--- src/rtl/multicycle_control.sv ---
// Multi-cycle control FSM for the 4-bit-opcode processor.
// Sequences fetch / decode / execute / memory / writeback and drives the
// shared-ALU and unified-memory datapath controls. Memory states wait on
// mem_ready and fall into a sticky ERROR state if the wait runs too long.
module multicycle_control #(
  parameter int unsigned MEM_TIMEOUT = 16
) (
  input  logic       clk,
  input  logic       rst_n,
  input  logic [3:0] opcode,
  input  logic       zero,
  input  logic       mem_ready,
  output logic       PC_WRITE,
  output logic       IR_WRITE,
  output logic       I_OR_D,
  output logic       MEM_READ,
  output logic       MEM_WRITE,
  output logic       REG_WRITE,
  output logic       REG_DEST,
  output logic       MEM_TO_REG,
  output logic       ALU_SRC_A,
  output logic [1:0] ALU_SRC_B,
  output logic [2:0] ALU_control,
  output logic [1:0] PC_SOURCE,
  output logic [3:0] state,
  output logic       instr_done,
  output logic       mem_err
);

  typedef enum logic [3:0] {
    S_FETCH  = 4'd0,
    S_DECODE = 4'd1,
    S_EXEC_R = 4'd2,
    S_WB_R   = 4'd3,
    S_ADDR   = 4'd4,
    S_MEM_RD = 4'd5,
    S_WB_LW  = 4'd6,
    S_MEM_WR = 4'd7,
    S_BRANCH = 4'd8,
    S_JUMP   = 4'd9,
    S_ERROR  = 4'd15
  } state_t;

  // Counter wide enough to hold MEM_TIMEOUT itself.
  localparam int unsigned CW = (MEM_TIMEOUT < 2) ? 1 : $clog2(MEM_TIMEOUT + 1);

  state_t          r_state;
  state_t          w_next;
  logic [CW-1:0]   r_cnt;
  logic            r_mem_err;
  logic            w_mem_state;
  logic            w_limit;

  assign state   = r_state;
  assign mem_err = r_mem_err;

  // States that talk to memory and are subject to the wait timeout.
  assign w_mem_state = (r_state == S_FETCH) || (r_state == S_MEM_RD) || (r_state == S_MEM_WR);

  // This waiting cycle is the last one allowed before giving up.
  assign w_limit = (MEM_TIMEOUT != 32'd0) && ((32'(r_cnt) + 32'd1) == MEM_TIMEOUT);

  // Next-state selection from current state, opcode and memory handshake.
  always_comb begin
    w_next = r_state;
    case (r_state)
      S_FETCH: begin
        if (mem_ready)    w_next = S_DECODE;
        else if (w_limit) w_next = S_ERROR;
        else              w_next = S_FETCH;
      end
      S_DECODE: begin
        if (!opcode[3]) begin
          w_next = S_EXEC_R;
        end else begin
          case (opcode)
            4'b1000, 4'b1010: w_next = S_ADDR;
            4'b1110:          w_next = S_BRANCH;
            4'b1111:          w_next = S_JUMP;
            default:          w_next = S_FETCH;
          endcase
        end
      end
      S_EXEC_R: w_next = S_WB_R;
      S_WB_R:   w_next = S_FETCH;
      S_ADDR: begin
        if (opcode == 4'b1000)      w_next = S_MEM_RD;
        else if (opcode == 4'b1010) w_next = S_MEM_WR;
        else                        w_next = S_FETCH;
      end
      S_MEM_RD: begin
        if (mem_ready)    w_next = S_WB_LW;
        else if (w_limit) w_next = S_ERROR;
        else              w_next = S_MEM_RD;
      end
      S_WB_LW: w_next = S_FETCH;
      S_MEM_WR: begin
        if (mem_ready)    w_next = S_FETCH;
        else if (w_limit) w_next = S_ERROR;
        else              w_next = S_MEM_WR;
      end
      S_BRANCH: w_next = S_FETCH;
      S_JUMP:   w_next = S_FETCH;
      S_ERROR:  w_next = S_ERROR;
      default:  w_next = S_FETCH;
    endcase
  end

  // State register, wait counter and sticky error flag.
  always_ff @(posedge clk or negedge rst_n) begin
    if (!rst_n) begin
      r_state   <= S_FETCH;
      r_cnt     <= '0;
      r_mem_err <= 1'b0;
    end else begin
      r_state <= w_next;
      if (w_mem_state && !mem_ready && (MEM_TIMEOUT != 32'd0)) begin
        r_cnt <= r_cnt + CW'(1'b1);
      end else begin
        r_cnt <= '0;
      end
      if (w_next == S_ERROR) begin
        r_mem_err <= 1'b1;
      end else begin
        r_mem_err <= r_mem_err;
      end
    end
  end

  // Datapath controls decoded from the state register; everything is held
  // low while rst_n is asserted so an aborted instruction leaves no strobe.
  always_comb begin
    PC_WRITE    = 1'b0;
    IR_WRITE    = 1'b0;
    I_OR_D      = 1'b0;
    MEM_READ    = 1'b0;
    MEM_WRITE   = 1'b0;
    REG_WRITE   = 1'b0;
    REG_DEST    = 1'b0;
    MEM_TO_REG  = 1'b0;
    ALU_SRC_A   = 1'b0;
    ALU_SRC_B   = 2'b00;
    ALU_control = 3'b000;
    PC_SOURCE   = 2'b00;
    instr_done  = 1'b0;
    if (!rst_n) begin
      PC_WRITE = 1'b0;
    end else begin
      case (r_state)
        S_FETCH: begin
          MEM_READ    = 1'b1;
          ALU_SRC_B   = 2'b01;
          ALU_control = 3'b010;
          IR_WRITE    = mem_ready;
          PC_WRITE    = mem_ready;
        end
        S_DECODE: begin
          ALU_SRC_B   = 2'b10;
          ALU_control = 3'b010;
          // NOP opcodes finish here; everything else has a later phase.
          instr_done  = opcode[3] && (opcode != 4'b1000) && (opcode != 4'b1010)
                        && (opcode != 4'b1110) && (opcode != 4'b1111);
        end
        S_EXEC_R: begin
          ALU_SRC_A   = 1'b1;
          ALU_control = opcode[2:0];
        end
        S_WB_R: begin
          REG_WRITE  = 1'b1;
          REG_DEST   = 1'b1;
          instr_done = 1'b1;
        end
        S_ADDR: begin
          ALU_SRC_A   = 1'b1;
          ALU_SRC_B   = 2'b10;
          ALU_control = 3'b010;
        end
        S_MEM_RD: begin
          MEM_READ = 1'b1;
          I_OR_D   = 1'b1;
        end
        S_WB_LW: begin
          REG_WRITE  = 1'b1;
          MEM_TO_REG = 1'b1;
          instr_done = 1'b1;
        end
        S_MEM_WR: begin
          MEM_WRITE  = 1'b1;
          I_OR_D     = 1'b1;
          instr_done = mem_ready;
        end
        S_BRANCH: begin
          ALU_SRC_A   = 1'b1;
          ALU_control = 3'b110;
          PC_SOURCE   = 2'b01;
          PC_WRITE    = ~zero;
          instr_done  = 1'b1;
        end
        S_JUMP: begin
          PC_SOURCE  = 2'b10;
          PC_WRITE   = 1'b1;
          instr_done = 1'b1;
        end
        S_ERROR: begin
          PC_WRITE = 1'b0;
        end
        default: begin
          PC_WRITE = 1'b0;
        end
      endcase
    end
  end

endmodule

--- config.mk ---
export PLATFORM = ihp-sg13g2
export DESIGN_NAME = multicycle_control
export DESIGN_NICKNAME = d
export VERILOG_FILES = /design/src/rtl/multicycle_control.sv
export SDC_FILE = /design/constraint.sdc
export NUM_CORES = 1
export LEC_CHECK = 0
export BUFFER_PORTS_ARGS = -buffer_cell sg13g2_buf_2
export CORE_AREA = 24 24 87 90
export CTS_CLUSTER_SIZE = 8
export DETAILED_ROUTE_END_ITERATION = 10
export DIE_AREA = 0 0 111 114
export GPL_TIMING_DRIVEN = 0
export HOLD_SLACK_MARGIN = 0.03
export PLACE_DENSITY = 0.67
export SLEW_MARGIN = 15
export SYNTH_ARGS = -nofsm -noshare
export SYNTH_HDL_FRONTEND = slang
export SYNTH_SLANG_ARGS = --single-unit
--- constraint.sdc ---
create_clock -name clk -period 1.1 [get_ports clk]
set_input_delay 0.165 -clock clk [delete_from_list [all_inputs] [get_ports clk]]
set_output_delay 0.165 -clock clk [all_outputs]
set_load 0.1 [all_outputs]
--- ihp-sg13g2_excerpts/config.mk ---
# Some lines of ihp-sg13g2/config.mk
# The design's config.mk overrides what is set with ?=.
export DONT_USE_CELLS += \
sg13g2_lgcp_1 \
sg13g2_sighold \
sg13g2_slgcp_1 \
sg13g2_dfrbp_2
export MIN_ROUTING_LAYER    ?= Metal2
export MAX_ROUTING_LAYER    ?= Metal5
--- ihp-sg13g2_excerpts/tech.lef ---
# Some lines of ihp-sg13g2/lef/sg13g2_tech.lef
LAYER Metal2
  TYPE ROUTING ;
  DIRECTION VERTICAL ;
  PITCH 0.48 ;
  WIDTH 0.20 ;
END Metal2
LAYER Metal3
  TYPE ROUTING ;
  DIRECTION HORIZONTAL ;
  PITCH 0.42 ;
  WIDTH 0.20 ;
END Metal3
LAYER Metal4
  TYPE ROUTING ;
  DIRECTION VERTICAL ;
  PITCH 0.48 ;
  WIDTH 0.20 ;
END Metal4
LAYER Metal5
  TYPE ROUTING ;
  DIRECTION HORIZONTAL ;
  PITCH 0.42 ;
  WIDTH 0.20 ;
END Metal5
# Some lines of ihp-sg13g2/lef/sg13g2_stdcell.lef
SITE CoreSite
  CLASS CORE ;
  SIZE 0.48 BY 3.78 ;
END CoreSite
--- ihp-sg13g2_excerpts/setRC.tcl ---
# Some lines of ihp-sg13g2/setRC.tcl
# Resistance in kohm and capacitance in pF, per um of wire. Final timing uses extracted values instead.
set_layer_rc -layer Metal2 -resistance 2.53519E-03 -capacitance 1.69121E-04
set_layer_rc -layer Metal3 -resistance 1.54329E-03 -capacitance 1.82832E-04
set_layer_rc -layer Metal4 -resistance 6.31424E-04 -capacitance 1.66454E-04
set_layer_rc -layer Metal5 -resistance 6.84051E-04 -capacitance 8.57431E-05
set_wire_rc -signal -resistance 2.07259E-03 -capacitance 1.73072E-04
set_wire_rc -clock -resistance 2.48603E-03 -capacitance 1.44812E-04
--- ihp-sg13g2_excerpts/cells.lib ---
/* Parts of the Liberty data used for synthesis and timing (excerpt, values as in the source). It
   holds, for a selection of cell families, the type with the most total area after synthesis of run
   1. It also covers part of the worst setup path after synthesis of run 1. Delay tables are given
   for some arcs of that path, cut to the rows and columns near its slews and loads. Further tables
   are examples, with their first few index points only. Everything else is left out. */
/* ihp-sg13g2/lib/sg13g2_stdcell_typ_1p20V_25C.lib */
library (sg13g2_stdcell_typ_1p20V_25C) {
  delay_model : table_lookup;
  capacitive_load_unit (1,pf);
  leakage_power_unit : "1pW";
  time_unit : "1ns";
  voltage_unit : "1V";
  input_threshold_pct_fall : 50;
  input_threshold_pct_rise : 50;
  nom_temperature : 25;
  nom_voltage : 1.2;
  output_threshold_pct_fall : 50;
  output_threshold_pct_rise : 50;
  slew_lower_threshold_pct_fall : 20;
  slew_lower_threshold_pct_rise : 20;
  slew_upper_threshold_pct_fall : 80;
  slew_upper_threshold_pct_rise : 80;
  operating_conditions (sg13g2_stdcell_typ_1p20V_25C) {
    process : 1;
    temperature : 25;
    voltage : 1.2;
  }
  power_lut_template (POWER_7x7ds1) {
    variable_1 : input_transition_time;
    variable_2 : total_output_net_capacitance;
  }
  lu_table_template (TIMING_DELAY_7x7ds1) {
    variable_1 : input_net_transition;
    variable_2 : total_output_net_capacitance;
  }
  power_lut_template (passive_POWER_7x1ds1) {
    variable_1 : input_transition_time;
  }
  cell (sg13g2_a21oi_1) {
    area : 9.072;
    cell_leakage_power : 114.477;
    pin (Y) {
      direction : "output";
      function : "!((A1*A2)+B1)";
      max_capacitance : 0.3;
    }
    pin (A1) {
      direction : "input";
      capacitance : 0.00301392;
      rise_capacitance : 0.00298592;
      fall_capacitance : 0.00304192;
    }
    pin (A2) {
      direction : "input";
      capacitance : 0.00304949;
      rise_capacitance : 0.00309582;
      fall_capacitance : 0.00300316;
    }
    pin (B1) {
      direction : "input";
      capacitance : 0.00287829;
      rise_capacitance : 0.0029488;
      fall_capacitance : 0.00280779;
    }
  }
  cell (sg13g2_and2_1) {
    area : 9.072;
    pin (X) {
      direction : "output";
      function : "(A*B)";
      max_capacitance : 0.3;
      timing () {
        related_pin : "B";
        timing_sense : positive_unate;
        timing_type : combinational;
        cell_fall (TIMING_DELAY_7x7ds1) {
          index_1 ("0.0186, 0.0966");
          index_2 ("0.001, 0.0234");
          values ( \
            "0.0614448, 0.117965", \
            "0.0973659, 0.155017" \
          );
        }
      }
    }
    pin (A) {
      direction : "input";
      capacitance : 0.00254256;
      rise_capacitance : 0.00254437;
      fall_capacitance : 0.00254074;
    }
    pin (B) {
      direction : "input";
      capacitance : 0.00253612;
      rise_capacitance : 0.0025895;
      fall_capacitance : 0.00248274;
    }
  }
  cell (sg13g2_buf_4) {
    area : 14.5152;
    pin (X) {
      direction : "output";
      function : "A";
      max_capacitance : 1.2;
      timing () {
        related_pin : "A";
        timing_sense : positive_unate;
        timing_type : combinational;
        cell_rise (TIMING_DELAY_7x7ds1) {
          index_1 ("0.174, 0.3294, 0.6408");
          index_2 ("0.001, 0.0936, 0.156");
          values ( \
            "0.142069, 0.221334, 0.264958", \
            "0.186016, 0.270647, 0.313167", \
            "0.250398, 0.343617, 0.387176" \
          );
        }
      }
    }
    pin (A) {
      direction : "input";
      capacitance : 0.00370215;
      rise_capacitance : 0.0038592;
      fall_capacitance : 0.00354511;
    }
  }
  cell (sg13g2_dfrbpq_1) {
    area : 48.9888;
    cell_leakage_power : 510.516;
    pin (Q) {
      direction : "output";
      function : "IQ";
      max_capacitance : 0.3;
      timing () {
        related_pin : "CLK";
        timing_sense : non_unate;
        timing_type : rising_edge;
        cell_rise (TIMING_DELAY_7x7ds1) {
          index_1 ("0.0186, 0.0966");
          index_2 ("0.108, 0.18, 0.3");
          values ( \
            "0.456284, 0.655461, 0.98727", \
            "0.494267, 0.693571, 1.02603" \
          );
        }
      }
    }
    pin (CLK) {
      direction : "input";
      capacitance : 0.00276968;
      rise_capacitance : 0.00296935;
      fall_capacitance : 0.00253673;
      internal_power () {
        rise_power (passive_POWER_7x1ds1) {
          index_1 ("0.0186, 0.0966");
          values ( \
            "0.0110468, 0.0106605" \
          );
        }
      }
    }
    pin (D) {
      direction : "input";
      capacitance : 0.00141962;
      rise_capacitance : 0.00140953;
      fall_capacitance : 0.00142972;
    }
    pin (RESET_B) {
      direction : "input";
      capacitance : 0.00508666;
      rise_capacitance : 0.00509659;
      fall_capacitance : 0.00507838;
    }
    ff (IQ,IQN) {
      clear : "RESET_B'";
      clocked_on : "CLK";
      next_state : "D";
    }
  }
  cell (sg13g2_inv_1) {
    area : 5.4432;
    cell_leakage_power : 63.0032;
    pin (Y) {
      direction : "output";
      function : "!(A)";
      max_capacitance : 0.3;
    }
    pin (A) {
      direction : "input";
      capacitance : 0.00286745;
      rise_capacitance : 0.0029192;
      fall_capacitance : 0.00281571;
    }
  }
  cell (sg13g2_nand2_1) {
    area : 7.2576;
    pin (Y) {
      direction : "output";
      function : "!(A*B)";
      max_capacitance : 0.3;
      timing () {
        related_pin : "B";
        timing_sense : negative_unate;
        timing_type : combinational;
        cell_fall (TIMING_DELAY_7x7ds1) {
          index_1 ("0.0186, 0.0966, 0.174");
          index_2 ("0.001, 0.0234");
          values ( \
            "0.0350609, 0.128175", \
            "0.0596944, 0.16506", \
            "0.0739712, 0.196359" \
          );
        }
      }
    }
    pin (A) {
      direction : "input";
      capacitance : 0.00288593;
      rise_capacitance : 0.00292764;
      fall_capacitance : 0.00284422;
    }
    pin (B) {
      direction : "input";
      capacitance : 0.00297812;
      rise_capacitance : 0.00309603;
      fall_capacitance : 0.0028602;
    }
  }
  cell (sg13g2_nor2_1) {
    area : 7.2576;
    cell_leakage_power : 82.9235;
    pin (Y) {
      direction : "output";
      function : "!(A+B)";
      max_capacitance : 0.3;
      internal_power () {
        related_pin : "B";
        rise_power (POWER_7x7ds1) {
          index_1 ("0.0186, 0.0966, 0.174");
          index_2 ("0.001, 0.0234");
          values ( \
            "0.00214703, 0.00254861", \
            "0.00206685, 0.00230515", \
            "0.00221496, 0.00228389" \
          );
        }
      }
    }
    pin (A) {
      direction : "input";
      capacitance : 0.00304068;
      rise_capacitance : 0.00301218;
      fall_capacitance : 0.00306918;
    }
    pin (B) {
      direction : "input";
      capacitance : 0.00291906;
      rise_capacitance : 0.00299277;
      fall_capacitance : 0.00284534;
    }
  }
  cell (sg13g2_nor2b_1) {
    area : 9.072;
    pin (Y) {
      direction : "output";
      function : "!(A+!B_N)";
      max_capacitance : 0.3;
      timing () {
        related_pin : "B_N";
        timing_sense : positive_unate;
        timing_type : combinational;
        cell_rise (TIMING_DELAY_7x7ds1) {
          index_1 ("0.0186, 0.0966");
          index_2 ("0.001, 0.0234, 0.039");
          values ( \
            "0.0718906, 0.203199, 0.292994", \
            "0.105429, 0.236985, 0.327056" \
          );
        }
      }
    }
    pin (A) {
      direction : "input";
      capacitance : 0.00292348;
      rise_capacitance : 0.00299738;
      fall_capacitance : 0.00284958;
    }
    pin (B_N) {
      direction : "input";
      capacitance : 0.00226593;
      rise_capacitance : 0.00229613;
      fall_capacitance : 0.00223574;
    }
  }
  cell (sg13g2_nor4_1) {
    area : 10.8864;
    pin (Y) {
      direction : "output";
      function : "!(A+B+C+D)";
      max_capacitance : 0.3;
      timing () {
        related_pin : "D";
        timing_sense : negative_unate;
        timing_type : combinational;
        cell_rise (TIMING_DELAY_7x7ds1) {
          index_1 ("0.0186, 0.0966, 0.174");
          index_2 ("0.0648, 0.108");
          values ( \
            "0.827121, 1.33399", \
            "0.854404, 1.36177", \
            "0.881373, 1.38924" \
          );
        }
      }
    }
    pin (A) {
      direction : "input";
      capacitance : 0.00298675;
      rise_capacitance : 0.0029524;
      fall_capacitance : 0.00302109;
    }
    pin (B) {
      direction : "input";
      capacitance : 0.003003;
      rise_capacitance : 0.00299387;
      fall_capacitance : 0.00301212;
    }
    pin (C) {
      direction : "input";
      capacitance : 0.00297233;
      rise_capacitance : 0.00298617;
      fall_capacitance : 0.00295848;
    }
    pin (D) {
      direction : "input";
      capacitance : 0.00283259;
      rise_capacitance : 0.00292446;
      fall_capacitance : 0.00274073;
    }
  }
}
## Word-level counts from Yosys, hierarchy flattened

Cells that the tools add are included.
Widths: inputs -> output; s select.

| word-level totals | value |
|---|---|
| register bits after elaboration | 10 |
| input port bits | 8 |
| output and inout bits | 22 |

| operators by class | value |
|---|---|
| add/subtract/negate cells | 2 |
| equal/unequal tests | 20 |
| mux-type cells | 38 |
| bitwise logic cells | 1 |
| reduce and logical (&&, ||, !) cells | 17 |

Operators by type and width:

| operator | number |
|---|---|
| $eq 4x4->1 const B | 8 |
| $mux 4 | 7 |
| $pmux 4 s7 | 1 |
| $mux 1 | 18 |
| $eq 4x3->1 const B | 4 |
| $ne 4x4->1 const B | 4 |
| $pmux 4 s3 | 1 |
| $reduce_or 2->1 | 5 |
| $mux 3 | 3 |
| $pmux 3 s3 | 1 |
| $eq 4x2->1 const B | 2 |
| $pmux 2 s2 | 2 |
| $add 5x1->6 const B | 1 |
| $eq 6x5->1 const B | 1 |
| $pmux 1 s3 | 2 |
| $reduce_or 3->1 | 2 |
| $add 5x1->5 const B | 1 |
| $logic_and 1x1->1 | 5 |
| $mux 5 | 1 |
| $eq 4x1->1 const B | 1 |
| $logic_not 4->1 | 1 |
| $mux 2 | 2 |
| $reduce_or 4->1 | 1 |
| $logic_or 1x1->1 | 2 |
| 2 further kinds | 2 |

## Longest topological paths before layout

Gate-level depths: netlist of run 1.

| logic depth | value |
|---|---|
| depth after elaboration | 7 |
| mapped depth | 5 |
| mapped depth without buffers | 4 |

## Worst setup path after synthesis of run 1

Ideal clock, no wire load.

| timing path | value |
|---|---|
| path kind | register to output |
| start | register r_state[1], in the netlist state[1] |
| end | output port ALU_control[2] |
| arrival | 2213 ps |
| slack | -1278 ps |
| stages on the path, launching flop included | 6 |
| buffers on the path | 1 |
| cells stage by stage | dfrbpq_1 -> buf_4 -> nor2b_1 -> nand2_1 -> and2_1 -> nor4_1 |

| on the way | value |
|---|---|
| longest elaborated chain between the ends | 4 |
| elaborated cells between the ends (all ways) | 8 |
| classes of those cells | eq/ne: 4; mux: 2; reduce/logical: 2 |

Ends and longest elaborated chain:

| what | line | text |
|---|---|---|
| start: declaration | 47 | `state_t r_state;` |
| start signal: assignment | 116 | `r_state <= w_next;` |
| $eq 4x1->1 (tied with other cells) | 149 | `case (r_state)` |
| $reduce_or 3->1 (no line) | n/a |  |
| $pmux 3 s3 (*) | 149 |  |
| $mux 3 (*) | 146 | `if (!rst_n) begin` |
| end: declaration | 23 | `output logic [2:0] ALU_control,` |

Mark *: on every way between the ends. The rest lies on a longest branch, timed or not.

## Worst setup path after layout of run 1

| timing path | value |
|---|---|
| start | register r_state[1], in the netlist state[1] |
| end | output port instr_done |

| on the way | value |
|---|---|
| longest elaborated chain between the ends | 4 |
| elaborated cells between the ends (all ways) | 9 |
| classes of those cells | eq/ne: 6; mux: 2; reduce/logical: 1 |

Ends and longest elaborated chain:

| what | line | text |
|---|---|---|
| $eq 4x4->1 (tied with other cells) | 149 |  |
| $reduce_or 4->1 (no line) | n/a |  |
| $pmux 1 s3 (*) | 149 |  |
| $mux 1 (*) | 146 |  |
| end: declaration | 26 | `output logic instr_done,` |

Marked as above.

## The excerpt's cells in the synthesized netlist of run 1

Instances and area:

| library cell | number | area (µm²) |
|---|---|---|
| dfrbpq_1 | 10 | 489.9 |
| nor2_1 | 15 | 108.9 |
| a21oi_1 | 8 | 72.6 |
| inv_1 | 11 | 59.9 |
| nand2_1 | 8 | 58.1 |
| nor4_1 | 4 | 43.5 |
| buf_4 | 2 | 29.0 |
| and2_1 | 3 | 27.2 |
| nor2b_1 | 2 | 18.1 |
| other types (19) | 53 | 625.9 |
| all cells | 116 | 1533.1 |

## Slew, load and delay along the worst setup path after synthesis of run 1

Ideal clock, no wire load.

| start of the path | value |
|---|---|
| path kind | register to output |
| clock arrival at the launching flip-flop | 0.0000 ns |

Arc by arc:

| library cell | timing arc | edges | input slew (ns) | fanout | load capacitance (pF) | arc delay (ns) | output arrival (ns) |
|---|---|---|---|---|---|---|---|
| dfrbpq_1 | CLK -> Q | rise -> rise | 0.0000 | 6 | 0.1167 | 0.4713 | 0.4713 |
| buf_4 | A -> X | rise -> rise | 0.4772 | 10 | 0.0297 | 0.2441 | 0.7154 |
| nor2b_1 | B_N -> Y | rise -> rise | 0.0647 | 2 | 0.0062 | 0.1223 | 0.8376 |
| nand2_1 | B -> Y | rise -> fall | 0.0784 | 1 | 0.0025 | 0.0607 | 0.8984 |
| and2_1 | B -> X | fall -> fall | 0.0335 | 1 | 0.0027 | 0.0727 | 0.9711 |
| nor4_1 | D -> Y | fall -> rise | 0.0224 | 1 | 0.1000 | 1.2415 | 2.2126 |

| at the end point | value |
|---|---|
| arrival | 2.2126 ns |
| data required time | 0.9350 ns |
| slack | -1.2776 ns |

==> summary.txt, run 1 <==
Run status
  • Outcome: finished with violations
  • Violated checks: negative setup slack

Timing
  • Tmin final: 1330 ps
  • RSZ-0062 raised after global routing: yes
  • Hold_ws: 301 ps
  • Slew headroom: 0.911
  • Max-fanout violation count: 0
  • Final Hold Violating Endpoints: 0
  • Fin crit share: 1.21
  • Max Clock Skew: 10.2 ps
  • Setup ws final: -227 ps
  • Fmax achieved: 0.753 GHz
  • TNS Setup: -1970 ps
  • Worst-Margin Slew: 223 ps
  • Count of endpoints failing setup in the final report: 17
  • Fin. max-slew vios: 0

Routing
  • DRC viols: 0
  • Vias: 1,286
  • Final WL: 6270 um
  • Post-DRT Antenna Nets: 0
  • 1st-iter DRT viols: 146
  • Wire per inst: 31.4 um
  • Detailed Routing Iterations Pass 1: 4
  • Vias per std cell: 6.43

Min path
  • Hold WC Path Type: in2reg

Power and ir drop
  • Sequential share of power: 0.204
  • Leakage: 91.8 nW
  • Combinational share of power: 0.752
  • Switch Pwr: 0.00137 W
  • Pwr per Cell Area: 994 mW/mm2
  • Clock share of power: 0.045
  • Worst VDD drop: 10.6 mV
  • Switching fraction of total power: 0.438
  • Power Internal: 0.00175 W

Placement
  • Port bufs: 29
  • HPWL after DPL: 3310 um
  • Gpl congestion: 0.520

Cells and area
  • Fraction of layout cells with a size suffix above 1: 0.450
  • Layout Area Growth over Synthesis: 105%
  • Diodes inserted: 0
  • Fin util: 0.826
  • Filler cell count: 119
  • # nets final: 209

Clock tree
  • Clock transition at path regs: 50 ps
  • # clock sinks: 10
  • CTS Buf Count: 3
  • TritonCTS clock tree: done
  • Worst-Skew Late Latency: 160 ps
  • Clock root buffer master: buf_2
  • H-tree Lvls: 1
  • Clk buf depth: 2

Critical path
  • Worst Setup Path Type: reg2out
  • CP max FO: 6
  • Setup crit start kind: flip-flop
  • CP max stage cell: dfrbpq_2
  • Buf+Inv Stages, Crit Path: 3
  • Top Family by Delay on Critical Path: buffers and inverters
  • Critical path endpoint category: primary output
  • Crit path cell chain: buf_8 -> buf_16 -> nand3b_1 -> nor3_2 -> a221oi_1 -> o21ai_1 -> buf_8
  • CP dominant cell by count: buf_8
  • CP arrival: 1160 ps
  • Max stage delay on crit path: 200 ps
  • CP required: 940 ps

Floorplan
  • Initial Utilization: 0.403
  • # Taps: 0
  • Die Wd: 111 um
  • Cell row count: 16
  • I/O pin count: 30
  • Die height: 114 um
  • Total Die Area: 0.0127 mm2
  • Core Region: 0.00380 mm2

Synthesis
  • XOR/XNOR Fraction of Synth Area: 0.0473
  • Largest family of logic cells by synthesized area: simple AND/OR/NAND/NOR gates
  • Post-Syn Nets: 124
  • Synth Cell Area: 0.00153 mm2
  • Synthesized flop and latch total: 10
  • Compound-Gate Fraction of Synth Area: 0.159
  • Seq/Total Area, Yosys: 0.320
  • Cells after Synth: 116
  • Mux contribution to synthesized area: 0
  • Ys Warns: 1
  • Simple-Gate Fraction of Synth Area: 0.389
  • Syn Area/Cell: 13.2 um2
  • Netlist cell types: 28

GRT
  • Initial antenna violation count: 0
  • Global route total overflow: 0
  • Pin count of the biggest net entering global routing: 9
  • First-pass GRT wire length: 8570 um
  • Vias in the first global route: 1,193
  • Global-route usage over all layers: 0.0624

Run
  • Max cap viols: 0
==> cells in the mapped netlist (all sizes together) <==
library cell / number / area, um2
nand3b: 4 / 50.8
a21oi: 8 / 72.6
and2: 5 / 49.0
or3: 1 / 12.7
nand2: 8 / 58.1
nand3: 4 / 36.3
inv: 11 / 59.9
and4: 2 / 29.0
nor2b: 2 / 18.1
dfrbpq: 10 / 490
xor2: 4 / 58.1
nand2b: 5 / 45.4
a21o: 2 / 25.4
nand4: 2 / 21.8
nor3: 3 / 27.2
a221oi: 4 / 58.1
or2: 3 / 27.2
a22oi: 3 / 32.5
nor4: 6 / 87.1
nor2: 15 / 109
xnor2: 1 / 14.5
o21ai: 6 / 54.4
and3: 2 / 25.4
buf: 5 / 70.8
==> path summary, 6_finish.rpt <==
kind	from	endpoint	slack, ps	cells after the start
worst min register to register	mem_err$_DFFE_PN0P_	mem_err$_DFFE_PN0P_	310	2
max in group asynchronous	rst_n	r_cnt[4]$_DFF_PN0_	590	3
worst max-delay path	state[1]$_DFF_PN0_	instr_done	-230	7
worst max register to register	state[3]$_DFF_PN0_	mem_err$_DFFE_PN0P_	-30	7
worst min-delay path	opcode[0]	state[0]$_DFF_PN0_	300	3
min in group asynchronous	rst_n	state[3]$_DFF_PN0_	320	2
==> routing by layer <==
metal | up-vias | global-route usage | routed length (um)
Metal4 | 2 | 0.00424 | 565
Metal1 | 586 | - | -
Metal5 | - | 0 | 4
Metal3 | 97 | 0.0830 | 2500
Metal2 | 601 | 0.176 | 3200
==> power by group through the flow <==
stage | combinational (W) | sequential [W] | clock, W
floorplan | 0.000909 | 0.000785 | 0
global placement | 0.00128 | 0.000662 | 0
detailed placement | 0.00131 | 0.000668 | 0
CTS | 0.00201 | 0.000622 | 0.000142
global route | 0.00243 | 0.000640 | 0.000154
finish | 0.00235 | 0.000636 | 0.000139
==> layout make-up <==
cell class                 count  area, um2  area share
timing repair buffer          82       1420       0.452
multi-input combinational     90       1020       0.324
sequential                    10        497       0.158
buffer                         3       92.5      0.0295
inverter                      11       81.6      0.0260
clock buffer                   4       34.5      0.0110
==> layout by cell type, fill, tap and decap left out, types with 2 or more instances in the layout <==
cell type  count
or2_1          3
dfrbpq_1       6
nor3_2         2
nor4_2         5
and2_2         3
and2_1         2
buf_8         20
a21oi_1        5
nor2_1         8
a21o_1         2
nor2_2         7
nand3_1        4
dfrbpq_2       4
buf_2         22
a21oi_2        3
nand2_1        7
a22oi_1        3
nand2b_1       5
nand4_1        2
buf_16        14
nor2b_2        2
buf_1         33
o21ai_1        6
nand3b_1       4
and3_2         2
xor2_1         4
inv_1          7
a221oi_1       4
inv_4          4
==> kinds of logic (layout without fill, tap and decap cells) <==
| kind of cell | Yosys count | in the layout |
|---|---|---|
| AND/OR/NAND/NOR | 62 | 62 |
| XOR/XNOR | 5 | 5 |
| AO/OA/AOI/OAI | 23 | 23 |
| flip-flops | 10 | 10 |
| buffers and inverters | 16 | 100 |
==> worst register-to-register path, stage delays in order (launching register included) <==
cell      delay, ps
dfrbpq_2        220
buf_1            90
nor4_2          180
buf_1           120
buf_1            90
and2_1          100
a221oi_1        110
o21ai_1         110
==> flip-flops by register name, indices dropped and copies added (netlist names) <==
signal and flops:
r_cnt 5, mem_err 1, state 4
==> per-stage QoR <==
step                area, um2  total power (W)  setup slack [ps]  instances
floorplan                1640          0.00169              -606        116
global placement         1900          0.00194             -92.1        145
detailed placement       1950          0.00198              -325        152
CTS                      2810          0.00277              -212        186
global route             3140          0.00322              -280        200
finish                   3140          0.00312              -227        200
==> what timing repair did <==
| item | in CTS | in global routing |
|---|---|---|
| hold buffers | 0 | 0 |
| setup buffers | 31 | 20 |
| endpoints found under the setup margin | 19 | 20 |
| resized for setup | 75 | 24 |
| pin swaps | 20 | 22 |
| hold endpoints to repair | 0 | 0 |
Note: power is estimated with default switching activity, not from simulation.
==> inputs of run 2 (changes only) <==
clock period = 1.36 ns   (was 1.1 ns; I/O delays follow)
==> run 2 against run 1 <==
Compared with the run above:
- the run still ends with negative setup slack unresolved
- final cell count shrank 14%
- flip-flop and latch count unchanged
- critical path depth unchanged
- register-to-register slack better by 340 ps
- non-clock buffer count shrank 27
- clock power fell by 20%
- die area stayed put
- core utilization fell by 18 points
- clock-buffer cell count unchanged
- critical endpoint unchanged
- highest routed layer is now Metal4
==> summary.txt, run 2 (synthesized netlist as in run 1, its figures left out) <==
Run status
  • Outcome: finished with violations
  • Violated checks: negative setup slack

Timing
  • Max-fanout violation count: 0 (unchanged)
  • Worst-Margin Slew: 223 ps (-0.549 ps)
  • Fin. max-slew vios: 0 (unchanged)
  • Fmax achieved: 0.733 GHz
  • Slew headroom: 0.911 (about the same)
  • Max Clock Skew: 6.90 ps (-3.30 ps)
  • Setup ws final: -4.83 ps (+222 ps)
  • Final Hold Violating Endpoints: 0 (unchanged)
  • Tmin final: 1360 ps
  • RSZ-0062 raised after global routing: yes
  • Fin crit share: 1.00
  • TNS Setup: -4.83 ps (+1960 ps)
  • Count of endpoints failing setup in the final report: 1 (-16)

Cells and area
  • Layout Cell Area excl Fill: 0.00244 mm2 (-22%)
  • Finished Layout Cells: 173 (-14%)
  • Number of flip-flops in the largest register: 5 (unchanged)
  • Filler cell count: 188 (+58%)
  • Largest Register: r_cnt
  • Diodes inserted: 0 (unchanged)
  • Layout Area Growth over Synthesis: 59.3%
  • Fin util: 0.642 (-0.184)
  • Commonest cells after routing, fill and taps aside: buf_2 (23), buf_1 (16), buf_8 (15)
  • # nets final: 182 (-13%)
  • Fraction of layout cells with a size suffix above 1: 0.410 (-0.0396)
  • Commonest non-fill, non-tap cell in the layout: buf_2

GRT
  • First-pass GRT wire length: 6660 um (-22%)
  • Global route total overflow: 0 (unchanged)
  • Pin count of the biggest net entering global routing: 9 (unchanged)
  • Vias in the first global route: 1,036 (-13%)
  • Global-route usage over all layers: 0.0473 (-0.0151)
  • Initial antenna violation count: 0 (unchanged)

Routing
  • Vias per std cell: 6.16 (-4.2%)
  • Detailed Routing Iterations Pass 1: 4 (unchanged)
  • Post-DRT Antenna Nets: 0 (unchanged)
  • Wire per inst: 26.8 um (-14%)
  • Routed wl Metal4: 268 um (-53%)
  • DRC viols: 0 (unchanged)
  • 1st-iter DRT viols: 134 (-8.2%)
  • Metal2 wire length: 2400 um (-25%)
  • Final WL: 4640 um (-26%)
  • Metal3 wire length: 1970 um (-21%)
  • Vias: 1,066 (-17%)

Power and ir drop
  • Worst VDD drop: 11.4 mV (+8.1%)
  • Leakage: 111 nW (+21%)
  • Pwr per Cell Area: 848 mW/mm2 (-15%)

Critical path
  • Top Family by Delay on Critical Path: buffers and inverters
  • CP max stage cell: dfrbpq_2
  • Worst Setup Path Type: reg2out
  • CP arrival: 1160 ps (about the same)
  • Buf+Inv Stages, Crit Path: 3 (unchanged)
  • Setup crit start kind: flip-flop
  • Crit path cell chain: buf_8 -> buf_16 -> nand3b_1 -> nor3_2 -> a221oi_1 -> o21ai_1 -> buf_8
  • Max stage delay on crit path: 200 ps (about the same)
  • CP dominant cell by count: buf_8
  • CP max FO: 7 (+1)
  • CP required: 1160 ps (+220 ps)
  • Critical path endpoint category: primary output

Clock tree
  • # clock sinks: 10 (unchanged)
  • Worst-Skew Late Latency: 160 ps (about the same)
  • TritonCTS clock tree: done
  • Clock transition at path regs: 60 ps (about the same)
  • Clk buf depth: 2 (unchanged)
  • Hold Buf Count CTS: 0 (unchanged)
  • H-tree Lvls: 1 (unchanged)
  • CTS Buf Count: 3 (unchanged)
  • Clock root buffer master: buf_2

Placement
  • Dpl cell area: 0.00192 mm2 (-1.5%)
  • Dpl cells: 152 (unchanged)
  • Gpl congestion: 0.511 (-1.9%)
  • Placement Setup Slack: -115 ps (+210 ps)
  • HPWL after DPL: 3260 um (-1.5%)
  • Port bufs: 29 (unchanged)

Run
  • Max cap viols: 0 (unchanged)

Floorplan
  • I/O pin count: 30 (unchanged)
  • # Taps: 0 (unchanged)
  • Total Die Area: 0.0127 mm2 (unchanged)
  • Initial Utilization: 0.403 (unchanged)
  • Die Wd: 111 um (unchanged)
  • Cell row count: 16 (unchanged)
  • Die height: 114 um (unchanged)
  • Core Region: 0.00380 mm2 (unchanged)

Min path
  • Hold WC Path Type: reg2reg
[run 2: changes by cell type in the layout (fill, tap and decap cells not counted), sizes merged]
cell  previous run  this run
buf             89        62
[run 2: what timing repair did]
item | 4_1_cts | 5_1_grt
setup buffers | 4 | 13
gates resized for setup | 20 | 29
cloned | 0 | 0
pin swaps | 2 | 10
endpoints found under the setup margin | 11 | 14
endpoints found under the hold margin | 0 | 0
[run 2: path summary, 6_finish.rpt]
check,startpoint,to,slack [ps],cells after the start
worst min-delay path,mem_err$_DFFE_PN0P_,mem_err$_DFFE_PN0P_,290,2
max in group asynchronous,rst_n,mem_err$_DFFE_PN0P_,820,3
min in group asynchronous,rst_n,r_cnt[4]$_DFF_PN0_,350,2
worst max-delay path,state[1]$_DFF_PN0_,instr_done,-5,7
worst max register to register,state[1]$_DFF_PN0_,mem_err$_DFFE_PN0P_,310,7
worst min register to register,mem_err$_DFFE_PN0P_,mem_err$_DFFE_PN0P_,290,2
[run 2: layer usage]
metal | vias up | share of wire | global-route usage
Metal2 | 492 | 0.52 | 0.121
Metal3 | 51 | 0.43 | 0.0742
Metal1 | 523 | - | -
Metal4 | 0 | 0.058 | 0
Metal5 | - | 0 | 0
[run 2: area by class of cell]
type | instances | area (um2) | area share
clock buffer | 4 | 34.5 | 0.0141
timing repair buffer | 53 | 735 | 0.301
buffer | 5 | 118 | 0.0483
inverter | 11 | 61.7 | 0.0253
sequential | 10 | 497 | 0.204
multi-input combinational | 90 | 996 | 0.408
[run 2: stage by stage]
step	hold slack, ps	power, W
after floorplan	282	0.00136
after global placement	269	0.00156
after detailed placement	273	0.00158
after CTS	288	0.00179
after global routing	304	0.00216
final	287	0.00207
[run 2: worst reg2reg max path, stage by stage, from the launching register on]
cell and delay [ps]:
dfrbpq_2 200, buf_1 80, buf_8 80, nor4_2 170, buf_1 100, and2_1 80, a221oi_1 90, o21ai_1 110
[run 2: report_power, final]
part / total, W / switching (W) / internal, W
registers: 0.000504 / 0.0000344 / 0.000469
clock network: 0.000111 / 0.0000585 / 0.0000520
logic: 0.00146 / 0.000861 / 0.000597
total: 0.00207 / 0.000954 / 0.00112
==> inputs of run 3 (changes only) <==
CORE_AREA = 18 18 81 84   (was 24 24 87 90)
DIE_AREA = 0 0 99 102   (was 0 0 111 114)
clock period = 1.75 ns   (was 1.36 ns; I/O delays follow)
==> run 3 against run 2 <==
Compared with the run above:
- the flow now finishes without violations
- critical path type unchanged
- non-clock buffer count down 18
- final cell count down 11%
- flip-flop and latch count unchanged
- critical path depth unchanged
- die area down 20%
- routed wire length down 21%
- clock-buffer cell count down 1
- sequential share of layout area up 5.2 points
- worst setup slack better by 150 ps
- first-iteration DRC count down 28%
- sequential power down 19%
- design area down 20%
==> summary.txt, run 3 (synthesized netlist as in run 1, its figures left out) <==
Run status
  • Outcome: finished clean

Timing
  • Final Hold Violating Endpoints: 0 (unchanged)
  • Worst-Margin Slew: 218 ps (-4.44 ps)
  • Count of endpoints failing setup in the final report: 0 (-1)
  • Fmax achieved: 0.622 GHz
  • Fin crit share: 0.919
  • Fin. max-slew vios: 0 (unchanged)
  • RSZ-0062 raised after global routing: no
  • Max-fanout violation count: 0 (unchanged)
  • Max Clock Skew: 4.98 ps (-1.93 ps)
  • Slew headroom: 0.913 (+0.00177)
  • Tmin final: 1610 ps

Cells and area
  • Number of flip-flops in the largest register: 5 (unchanged)
  • # nets final: 164 (-9.9%)
  • Diodes inserted: 0 (unchanged)
  • Finished Layout Cells: 154 (-11%)
  • Filler cell count: 258 (+37%)
  • Largest Register: r_cnt
  • Layout Cell Area excl Fill: 0.00194 mm2 (-20%)
  • Commonest cells after routing, fill and taps aside: buf_2 (34), nor2_1 (13), inv_1 (11)
  • Fraction of layout cells with a size suffix above 1: 0.344 (-0.0662)
  • Commonest non-fill, non-tap cell in the layout: buf_2
  • Layout Area Growth over Synthesis: 26.7%

Routing
  • Wire per inst: 23.8 um (-11%)
  • Detailed Routing Iterations Pass 1: 4 (unchanged)
  • Final WL: 3660 um (-21%)
  • DRC viols: 0 (unchanged)
  • Vias: 922 (-14%)
  • Vias per std cell: 5.99 (-2.8%)
  • 1st-iter DRT viols: 96 (-28%)
  • Post-DRT Antenna Nets: 0 (unchanged)

GRT
  • Initial antenna violation count: 0 (unchanged)
  • First-pass GRT wire length: 5910 um (-11%)
  • Pin count of the biggest net entering global routing: 9 (unchanged)
  • Vias in the first global route: 923 (-11%)
  • Global route total overflow: 0 (unchanged)
  • Global-route usage over all layers: 0.0524 (+0.00503)

Power and ir drop
  • Leakage: 138 nW (+24%)
  • Worst VDD drop: 4.88 mV (-57%)
  • Pwr per Cell Area: 670 mW/mm2 (-21%)

Run
  • Max cap viols: 0 (unchanged)

Placement
  • Port bufs: 29 (unchanged)
  • HPWL after DPL: 3000 um (-8.0%)
  • Dpl cells: 151 (-0.66%)
  • Gpl congestion: 0.517 (+1.3%)
  • Dpl cell area: 0.00191 mm2 (-0.94%)

Critical path
  • Setup crit start kind: flip-flop
  • Worst Setup Path Type: reg2out
  • CP max FO: 8 (+1)
  • Critical path endpoint category: primary output
  • CP required: 1490 ps (+330 ps)
  • CP arrival: 1350 ps (+190 ps)

Clock tree
  • Clk buf depth: 2 (unchanged)
  • Worst-Skew Late Latency: 160 ps (about the same)
  • Postcts setup bufs: 0 (-4)
  • # clock sinks: 10 (unchanged)
  • Clock transition at path regs: 60 ps (about the same)
  • Clock root buffer master: buf_2
  • H-tree Lvls: 1 (unchanged)
  • CTS Buf Count: 3 (unchanged)
  • TritonCTS clock tree: done

Min path
  • Hold WC Path Type: in2async

Floorplan
  • Die height: 102 um (-11%)
  • Die Wd: 99 um (-11%)
  • Cell row count: 17 (+1)
  • Initial Utilization: 0.382 (-0.0208)
  • Total Die Area: 0.0101 mm2 (-20%)
  • Core Region: 0.00401 mm2 (+5.4%)
  • I/O pin count: 30 (unchanged)
  • # Taps: 0 (unchanged)
-- run 3: report_power, final --
group,switching (W),internal [W]
Combinational,0.000570,0.000247
Sequential,0.0000423,0.000366
Clock,0.0000424,0.0000340
Total,0.000655,0.000646
-- run 3: path summary, 6_finish.rpt --
kind                            depth (start not counted)                   to           startpoint  slack [ps]
worst max register to register                          6  mem_err$_DFFE_PN0P_   state[1]$_DFF_PN0_         600
worst min register to register                          2  mem_err$_DFFE_PN0P_  mem_err$_DFFE_PN0P_         300
worst min-delay path                                    1   r_cnt[3]$_DFF_PN0_                rst_n         300
worst max-delay path                                    7           instr_done   state[1]$_DFF_PN0_         140
max in group asynchronous                               2   r_cnt[2]$_DFF_PN0_                rst_n        1170
min in group clk                                        2  mem_err$_DFFE_PN0P_  mem_err$_DFFE_PN0P_         300
-- run 3: area by class of cell --
type                       instances  area (um2)  area share
sequential                        10         497       0.256
clock buffer                       3        27.2      0.0140
inverter                          11        59.9      0.0308
buffer                             5        88.9      0.0458
timing repair buffer              35         314       0.162
multi-input combinational         90         956       0.492
-- run 3: per-layer routing --
layer   vias to the layer above  routed length, um  track usage
Metal1                      490                  -            -
Metal2                      412               2080        0.139
Metal3                       20               1490       0.0769
Metal4                        0                 87            0
Metal5                        -                  0            0
-- run 3: repair_timing --
| action | CTS | global route |
|---|---|---|
| hold buffers | 0 | 0 |
| endpoints found under the setup margin | 0 | 2 |
| resized for setup | 0 | 3 |
-- run 3: per-stage QoR --
step                setup TNS [ps]  utilization  total power (W)  hold slack (ps)  setup slack, ps
floorplan                     -141            -          0.00105              282            -98.5
global placement                 0        0.464          0.00120              277              415
detailed placement               0        0.475          0.00122              280              279
CTS                              0        0.482          0.00130              300             88.9
global route                     0        0.485          0.00136              294             53.9
finish                           0        0.485          0.00130              299              142
-- run 3: critical path, cell delays in order, from the launching register on --
cell      delay (ps)
dfrbpq_2         220
buf_8             90
buf_1            150
nand3b_1         190
nor3_1           110
a221oi_1         100
o21ai_1          130
buf_4            200
